`src/rtl/controlador_carga_blocos_pkg.sv`:
```
// ============================================================================
// controlador_carga_blocos_pkg
// Shared encodings for the HD <-> RAM block transfer controller.
// Revision: 1.0
// ============================================================================
`default_nettype none

package controlador_carga_blocos_pkg;

  localparam int N_BLOCOS_RAM = 16;
  localparam int RAM_BLK_W    = 4;
  localparam int VALID_BIT    = 31;
  localparam int NOME_W       = 31;

  typedef enum logic [1:0] {
    OP_NOP    = 2'b00,
    OP_CARGA  = 2'b01,
    OP_WB     = 2'b10,
    OP_LIBERA = 2'b11
  } op_t;

  typedef enum logic [1:0] {
    IDLE  = 2'd0,
    BUSCA = 2'd1,
    COPIA = 2'd2,
    FIM   = 2'd3
  } estado_t;

  // Header word layout: bit 31 = valid, bits 30:0 = block name.
  function automatic logic [31:0] monta_cabecalho(input logic valido,
                                                  input logic [NOME_W-1:0] nome);
    return {valido, nome};
  endfunction

endpackage

`default_nettype wire

```
`src/rtl/controlador_carga_blocos_tabela_cabecalhos.sv`:
```
// ============================================================================
// tabela_cabecalhos
// 16x32 RAM block header register file: one write port, two async read ports.
// Revision: 1.0
// ============================================================================
`default_nettype none

module tabela_cabecalhos
  import controlador_carga_blocos_pkg::*;
(
  input  logic                    clk,
  input  logic                    reset,
  input  logic                    wr_en,
  input  logic [RAM_BLK_W-1:0]    wr_idx,
  input  logic [31:0]             wr_dado,
  input  logic [RAM_BLK_W-1:0]    busca_idx,
  output logic [31:0]             busca_dado,
  input  logic [RAM_BLK_W-1:0]    hdr_idx,
  output logic [31:0]             hdr_dado,
  output logic [N_BLOCOS_RAM-1:0] ocupados
);

  logic [31:0] hdr_q [N_BLOCOS_RAM];
  logic [31:0] hdr_d [N_BLOCOS_RAM];

  always_comb begin
    hdr_d = hdr_q;
    if (wr_en) begin
      hdr_d[wr_idx] = wr_dado;
    end
  end

  always_ff @(posedge clk or posedge reset) begin
    if (reset) begin
      for (int i = 0; i < N_BLOCOS_RAM; i++) begin
        hdr_q[i] <= '0;
      end
    end else begin
      hdr_q <= hdr_d;
    end
  end

  assign busca_dado = hdr_q[busca_idx];
  assign hdr_dado   = hdr_q[hdr_idx];

  for (genvar g = 0; g < N_BLOCOS_RAM; g++) begin : g_ocupados
    assign ocupados[g] = hdr_q[g][VALID_BIT];
  end

endmodule

`default_nettype wire

```
`src/rtl/controlador_carga_blocos.sv`:
```
// ============================================================================
// controlador_carga_blocos
// Sequences load / write-back / free commands between HD and the 16-block RAM.
// Revision: 1.0
// ============================================================================
`default_nettype none

module controlador_carga_blocos
  import controlador_carga_blocos_pkg::*;
#(
  parameter int WORDS_PER_BLOCK = 64,
  parameter int HD_BLOCKS       = 64,
  parameter int OFS_W           = $clog2(WORDS_PER_BLOCK),
  parameter int HDB_W           = $clog2(HD_BLOCKS)
) (
  input  logic                       clk,
  input  logic                       reset,
  input  logic                       cmd_valid,
  output logic                       cmd_ready,
  input  logic [1:0]                 cmd_op,
  input  logic [HDB_W-1:0]           cmd_hd_bloco,
  input  logic [RAM_BLK_W-1:0]       cmd_ram_bloco,
  input  logic [NOME_W-1:0]          cmd_nome,
  output logic [HDB_W+OFS_W-1:0]     hd_addr,
  input  logic [31:0]                hd_rdata,
  output logic [31:0]                hd_wdata,
  output logic                       hd_we,
  output logic [RAM_BLK_W+OFS_W-1:0] ram_addr,
  input  logic [31:0]                ram_rdata,
  output logic [31:0]                ram_wdata,
  output logic                       ram_we,
  output logic                       done,
  output logic                       erro,
  output logic [RAM_BLK_W-1:0]       bloco_resultado,
  output logic [N_BLOCOS_RAM-1:0]    ocupados,
  input  logic [RAM_BLK_W-1:0]       hdr_idx,
  output logic [31:0]                hdr_dado
);

  // The copy runs offsets 0..W, so the counter carries one extra bit.
  localparam logic [OFS_W:0] OFS_FIM = (OFS_W+1)'(WORDS_PER_BLOCK);

  estado_t               estado_q, estado_d;
  op_t                   op_q, op_d;
  logic [HDB_W-1:0]      hd_bloco_q, hd_bloco_d;
  logic [NOME_W-1:0]     nome_q, nome_d;
  logic [RAM_BLK_W-1:0]  bloco_q, bloco_d;
  logic [RAM_BLK_W-1:0]  cursor_q, cursor_d;
  logic [OFS_W:0]        ofs_q, ofs_d;
  logic                  erro_q, erro_d;

  logic                  tab_we;
  logic [RAM_BLK_W-1:0]  tab_idx;
  logic [31:0]           tab_dado;
  logic [RAM_BLK_W-1:0]  busca_idx;
  logic [31:0]           busca_dado;

  tabela_cabecalhos u_tabela (
    .clk        (clk),
    .reset      (reset),
    .wr_en      (tab_we),
    .wr_idx     (tab_idx),
    .wr_dado    (tab_dado),
    .busca_idx  (busca_idx),
    .busca_dado (busca_dado),
    .hdr_idx    (hdr_idx),
    .hdr_dado   (hdr_dado),
    .ocupados   (ocupados)
  );

  // While idle the scan port looks at the commanded block (write-back/free check).
  assign busca_idx = (estado_q == IDLE) ? cmd_ram_bloco : cursor_q;

  always_ff @(posedge clk or posedge reset) begin
    if (reset) begin
      estado_q   <= IDLE;
      op_q       <= OP_NOP;
      hd_bloco_q <= '0;
      nome_q     <= '0;
      bloco_q    <= '0;
      cursor_q   <= '0;
      ofs_q      <= '0;
      erro_q     <= 1'b0;
    end else begin
      estado_q   <= estado_d;
      op_q       <= op_d;
      hd_bloco_q <= hd_bloco_d;
      nome_q     <= nome_d;
      bloco_q    <= bloco_d;
      cursor_q   <= cursor_d;
      ofs_q      <= ofs_d;
      erro_q     <= erro_d;
    end
  end

  always_comb begin
    estado_d   = estado_q;
    op_d       = op_q;
    hd_bloco_d = hd_bloco_q;
    nome_d     = nome_q;
    bloco_d    = bloco_q;
    cursor_d   = cursor_q;
    ofs_d      = ofs_q;
    erro_d     = erro_q;
    tab_we     = 1'b0;
    tab_idx    = '0;
    tab_dado   = '0;

    case (estado_q)
      IDLE: begin
        if (cmd_valid) begin
          op_d       = op_t'(cmd_op);
          hd_bloco_d = cmd_hd_bloco;
          nome_d     = cmd_nome;
          bloco_d    = cmd_ram_bloco;
          cursor_d   = '0;
          ofs_d      = '0;
          erro_d     = 1'b0;
          case (op_t'(cmd_op))
            OP_CARGA: begin
              bloco_d  = '0;
              estado_d = BUSCA;
            end
            OP_WB: begin
              if (busca_dado[VALID_BIT]) begin
                estado_d = COPIA;
              end else begin
                erro_d   = 1'b1;
                estado_d = FIM;
              end
            end
            OP_LIBERA: begin
              erro_d   = ~busca_dado[VALID_BIT];
              tab_we   = 1'b1;
              tab_idx  = cmd_ram_bloco;
              tab_dado = monta_cabecalho(1'b0, busca_dado[NOME_W-1:0]);
              estado_d = FIM;
            end
            default: estado_d = FIM;
          endcase
        end
      end

      BUSCA: begin
        if (!busca_dado[VALID_BIT]) begin
          tab_we   = 1'b1;
          tab_idx  = cursor_q;
          tab_dado = monta_cabecalho(1'b1, nome_q);
          bloco_d  = cursor_q;
          ofs_d    = '0;
          estado_d = COPIA;
        end else if (cursor_q == RAM_BLK_W'(N_BLOCOS_RAM - 1)) begin
          erro_d   = 1'b1;
          estado_d = FIM;
        end else begin
          cursor_d = cursor_q + RAM_BLK_W'(1);
        end
      end

      COPIA: begin
        if (ofs_q == OFS_FIM) begin
          estado_d = FIM;
        end else begin
          ofs_d = ofs_q + (OFS_W+1)'(1);
        end
      end

      default: estado_d = IDLE;
    endcase
  end

  logic             em_copia;
  logic             escrevendo;
  logic [OFS_W-1:0] ofs_rd;
  logic [OFS_W-1:0] ofs_wr;

  // Read address leads by one offset; the write trails it by the memory latency.
  assign em_copia   = (estado_q == COPIA);
  assign escrevendo = em_copia && (ofs_q != '0);
  assign ofs_rd     = ofs_q[OFS_W-1:0];
  assign ofs_wr     = ofs_rd - OFS_W'(1);

  always_comb begin
    hd_addr   = '0;
    ram_addr  = '0;
    hd_we     = 1'b0;
    ram_we    = 1'b0;
    hd_wdata  = '0;
    ram_wdata = '0;
    if (em_copia) begin
      if (op_q == OP_CARGA) begin
        hd_addr  = {hd_bloco_q, ofs_rd};
        ram_addr = {bloco_q, ofs_wr};
        ram_we   = escrevendo;
        if (escrevendo) begin
          ram_wdata = hd_rdata;
        end
      end else begin
        ram_addr = {bloco_q, ofs_rd};
        hd_addr  = {hd_bloco_q, ofs_wr};
        hd_we    = escrevendo;
        if (escrevendo) begin
          hd_wdata = ram_rdata;
        end
      end
    end
  end

  assign cmd_ready       = (estado_q == IDLE);
  assign done            = (estado_q == FIM);
  assign erro            = done & erro_q;
  assign bloco_resultado = bloco_q;

endmodule

`default_nettype wire

```
`config.mk`:
```
export PLATFORM = asap7
export DESIGN_NAME = controlador_carga_blocos
export DESIGN_NICKNAME = d
export VERILOG_FILES = /design/src/rtl/controlador_carga_blocos_pkg.sv /design/src/rtl/controlador_carga_blocos_tabela_cabecalhos.sv /design/src/rtl/controlador_carga_blocos.sv
export SDC_FILE = /design/constraint.sdc
export NUM_CORES = 2
export LEC_CHECK = 0
export BUFFER_PORTS_ARGS = -buffer_cell BUFx2_ASAP7_75t_R
export CAP_MARGIN = 20
export CELL_PAD_IN_SITES_DETAIL_PLACEMENT = 1
export CELL_PAD_IN_SITES_GLOBAL_PLACEMENT = 1
export CORE_AREA = 1 1 39 39.2
export CORNER = BC
export CTS_BUF_LIST = BUFx8_ASAP7_75t_R
export DETAILED_ROUTE_END_ITERATION = 10
export DIE_AREA = 0 0 40 40.2
export PLACE_DENSITY = 0.64
export SYNTH_ARGS = -nofsm -noshare
export SYNTH_HDL_FRONTEND = slang
export SYNTH_SLANG_ARGS = --single-unit
```
`constraint.sdc`:
```
# times in ps, capacitances in fF
create_clock -name clk -period 2320 [get_ports clk]
set_input_delay 232 -clock clk [delete_from_list [all_inputs] [get_ports clk]]
set_output_delay 232 -clock clk [all_outputs]
set_load 3 [all_outputs]
```
Yosys cells after proc, flatten, opt, wreduce, memory -nomap -nowiden --
Cells that the tools add are included.
Word-level totals: bits of input ports 114, bits in registers 569, output and inout port bits 143, word-level logic and storage cells 125
Cells by class: reductions and logical operators 12, magnitude comparators 4, equal/unequal tests 17, $add $sub $neg 3, muxes and demuxes 60, bitwise gates (word level) 5
Operators by type and width (count):
- 512-bit bitwise mux | 1
- 32-bit 2-to-1 mux | 12
- 32-bit binary-select mux with 4-bit select | 2
- 32-bit demux with 4-bit select | 1
- 32-bit one-hot mux with 2 select lines | 1
- 31-bit 2-to-1 mux | 2
- 4-bit 2-to-1 mux | 10
- 4-bit one-hot mux with 2 select lines | 3
- 7-bit 2-to-1 mux | 3
- 7-bit one-hot mux with 3 select lines | 1
- 5-bit greater-or-equal comparator, second input constant | 3
- 4-bit NOT with 5-bit output | 3
- 12-bit 2-to-1 mux | 1
- 6-bit 2-to-1 mux | 2
- 2-bit inequality test, second input constant | 6
- 4-bit AND reduction | 3
- 1-bit 2-to-1 mux | 11
- 10-bit 2-to-1 mux | 1
- 2-bit equality test, second input constant | 4
- 2-bit 2-to-1 mux | 4
- 7-bit by 1-bit adder with 7-bit output, second input constant | 1
- 7-bit equality test, second input constant | 1
- 7-bit nonzero test | 1
- 2-bit by 1-bit equality test with 1-bit output, second input constant | 3
- 17 further kinds | 21

Longest topological paths before layout --
word-level depth 14, gate-level depth with buffers 15, gate-level depth less buffers 9

Modules after synthesis --
From an unflattened synthesis, not the netlist that was laid out.
Unflattened totals: cells, all modules 3885, area, all modules 527.125 um2
Modules (own cells, without submodules):
- tabela_cabecalhos | cells an instance 3411, instances 1, area each 467.027 um2
- controlador_carga_blocos | cells an instance 474, instances 1, area each 60.099 um2

Worst setup path after synthesis --
No wires, ideal clock.
path kind input port to output port, from input hdr_idx[0], to output hdr_dado[16], arrival time 395.5 ps, buffers on the path 4, stages 8, slack 1692.5 ps, cells stage by stage BUFx2 -> BUFx2 -> BUFx2 -> BUFx2 -> OA211x2 -> OA21x2 -> AO21x1 -> AO21x1
On the way: cells in the longest elaborated chain, start to end 4
RTL lines:
- start, declared | line controlador_carga_blocos.sv:36 | input logic [RAM_BLK_W-1:0] hdr_idx,
- 4-bit NOT with 5-bit output (implied by the code) | line controlador_carga_blocos_tabela_cabecalhos.sv:44 | assign hdr_dado = hdr_q[hdr_idx];
- 32-bit binary-select mux with 4-bit select | line controlador_carga_blocos_tabela_cabecalhos.sv:44
- 32-bit 2-to-1 mux (implied by the code) (2 in series) | line controlador_carga_blocos_tabela_cabecalhos.sv:44
- end, declared | line controlador_carga_blocos.sv:37 | output logic [31:0] hdr_dado
No other way between the ends. The select of a mux whose other input is x is not followed.

Final worst setup path --
from input hdr_idx[0], to output hdr_dado[23]
Same word-level chain as after synthesis.

==> flow_summary.json <==
{
  "reg2reg_slack_ps": 1534,
  "syn_inst": 4189,
  "synth_top_cells_by_count": "AND3x1 (572), DFFASRHQNx1 (569), AOI21x1 (512)",
  "post-cts-setup-buffer-count": 0,
  "violations": "slew limit",
  "grt_overflow": 0,
  "core-area_um2": 1450,
  "cts.clk_slew.worst_paths_ps": 13,
  "finalCoreUtilization_pct": 42.4,
  "clock_skew_ps": 5.54,
  "synth_area_leaders": "DFFASRHQNx1 (38%), AOI21x1 (10%), AND3x1 (8.7%)",
  "first_pass_iters": 6,
  "synthFlopType": "DFFASRHQNx1",
  "core.rowCount": 141,
  "ctsHtreeMaxLevel": 3,
  "cts_buffers": 73,
  "power_density_nw_per_um2": 2830,
  "path_common_cell": "BUFx6f",
  "viasPerCell": 9.63,
  "period_needed_ps": 875,
  "max-vdd-ir-drop_uv": 1510,
  "hold_path_class": "reg2reg",
  "cp.arrival_ps": 643,
  "max_freq_mhz": 1140,
  "clock_path_buffers": 3,
  "cts_resized": 0,
  "nets": 4754,
  "synth_cell_types": 38,
  "cp_top_family": "buffers and inverters",
  "hpwl_um": 10700,
  "ant_nets": 0,
  "finalSetupViolCount": 0,
  "die_width_um": 40,
  "start_util_pct": 39.6,
  "whs_path_depth": 1,
  "top_layer": "M6",
  "seq_area_frac_synth_pct": 37.7,
  "status": "finished, violations left",
  "synth_most_common_cell": "AND3x1",
  "hp-start": "u_tabela.hdr_q[230]",
  "placed_area_um2": 594,
  "synth.largest_area_cell": "DFFASRHQNx1",
  "detail_route.wl_per_cell_um": 4.13,
  "max_slew.worst_pin.slew_ps": 342,
  "drtIter0Drc": 1331,
  "end_kind": "primary output",
  "path_max_fanout": 100,
  "wl_m3_um": 9920,
  "ys_seq_elements": 569,
  "synth.top_cell.area_share_pct": 37.7,
  "cts-root-buf": "BUFx8",
  "critPathBufInv": 4,
  "grt_max_degree": 115,
  "m4_length_um": 2710,
  "rsz0062_at_grt": "no",
  "fin_area_um2": 613,
  "async_flop_share_pct": 100,
  "critPathLaunchType": "input pin",
  "cap_violations": 0,
  "die_area_um2": 1610,
  "routed-via-count": 48600,
  "post-place-ws_ps": 1487,
  "min_to": "u_tabela.hdr_q[230]",
  "first_global_vias": 41100,
  "synth_area_um2": 572,
  "critical_path_class": "in2out",
  "cts_hold_buf": 0,
  "cts_tree": "done",
  "clock_latency_ps": 75,
  "timing.rr.start": "estado_q[1]",
  "grt_usage_pct": 15.0,
  "setup-tns-final_ps": 0,
  "n_antenna_cell": 0,
  "setup_ws_ps": 1445,
  "required_ps": 2088,
  "synth_warnings": 1,
  "num_io_pins": 257,
  "rr_worst_depth": 11,
  "avgSynthCellArea_um2": 0.137,
  "cpPeakStageDelay_ps": 71,
  "cts.sink_count": 569,
  "r2r_end": "u_tabela.hdr_q[244]",
  "power_leakage_nw": 353,
  "routed_wl_um": 20900,
  "hold_viol_final": 0,
  "cp_slowest_cell": "OA211x2",
  "m2Wirelength_um": 7830,
  "post-route-period-util_pct": 37.7,
  "drive_gt1_share_pct": 27.8,
  "crit_chain": "BUFx8 -> BUFx6f -> BUFx6f -> OA211x2 -> OR3x1 -> AND3x1 -> AO21x1 -> BUFx2",
  "place.gp.congestion": 0.571,
  "drc": 0,
  "io_buffers": 256,
  "fp.dieH_um": 40.2,
  "grt_pass1_wl_um": 29000,
  "area_delta_synth_final_pct": 7.07,
  "final_max_slew_viol_count": 35,
  "timing.slew.headroom_pct": -7.02
}
==> metal layers <==
metal	up-vias	track usage [%]
M1	15500	-
M2	28900	37.1
M3	3927	30.1
M4	339	4.20
M5	4	2.14
M6	0	0
M7	-	0
==> sequential cells by signal (all words and copies together) (netlist names) <==
signal and flops:
erro_q 1, u_tabela.ocupados 16, hd_bloco_q 6, ofs_q 7, nome_q 31, bloco_resultado 4
estado_q 2, op_q 2, cursor_q 4, u_tabela.hdr_q 496
==> power breakdown <==
part / internal (mW) / leakage [nW] / switching, mW
clock: 0.188 / 15.3 / 0.150
combinational: 0.387 / 265 / 0.436
sequential: 0.474 / 72.2 / 0.102
==> placed cells by master (no fill, tap or decap), types with 85 or more instances in the layout <==
cell type and instances:
AND3x1 571, AND4x1 133, AO21x1 184, AO221x1 147, AOI21x1 512, BUFx2 254, BUFx8 96, DFFASRHQNx1 569
INVx1 281, NAND2x1 272, OA211x2 286, OA21x2 301, OA31x2 94, OR3x1 85, TIEHIx1 569
==> cell type report <==
cell class / instances / area (um2)
timing repair buffer: 321 / 25.7
tap: 353 / 10.3
clock inverter: 37 / 1.87
clock buffer: 95 / 16.6
fill: 9030 / 833
tie: 569 / 24.9
inverter: 261 / 11.5
sequential: 569 / 216
multi-input combinational: 2845 / 306
==> worst register-to-register path, delay by kind of cell (launching register included) <==
kind | cells | stage delay, ps
AO/OA/AOI/OAI | 5 | 210
buffers and inverters | 3 | 197
flip-flops | 1 | 110
AND/OR/NAND/NOR | 3 | 254
==> cells by family (layout without fill, tap and decap cells) <==
| group | Yosys count | count (layout) | synth area share [%] |
|---|---|---|---|
| other cells | 1 | 569 | 0.00764 |
| simple gates | 1229 | 1229 | 19.4 |
| buf+inv | 774 | 714 | 8.99 |
| compound gates | 1609 | 1609 | 33.7 |
| flops | 569 | 569 | 37.7 |
| xor+xnor | 7 | 7 | 0.196 |
==> stage by stage <==
stage | cells | power [mW] | hold WS, ps
2_1_floorplan | 4757 | 1.29 | 40.1
3_3_place_gp | 4914 | 1.39 | 41.2
3_5_place_dp | 4918 | 1.39 | 41.8
4_1_cts | 5050 | 1.73 | 42.1
5_1_grt | 5050 | 1.78 | 43.0
6_report | 5050 | 1.74 | 41.8
==> worst max-delay path by stage <==
stage                     startpoint             endpoint  slack, ps  cells after the start
detailed placement  cmd_ram_bloco[1]  u_tabela.hdr_q[369]       1487                     12
global placement          hdr_idx[1]         hdr_dado[19]       1489                      8
CTS                       hdr_idx[0]         hdr_dado[23]       1518                      8
global route              hdr_idx[0]         hdr_dado[23]       1463                      8
floorplan                      reset   bloco_resultado[0]        991                      1
finish                    hdr_idx[0]         hdr_dado[23]       1445                      8
Note: power is estimated with default switching activity, not from simulation.
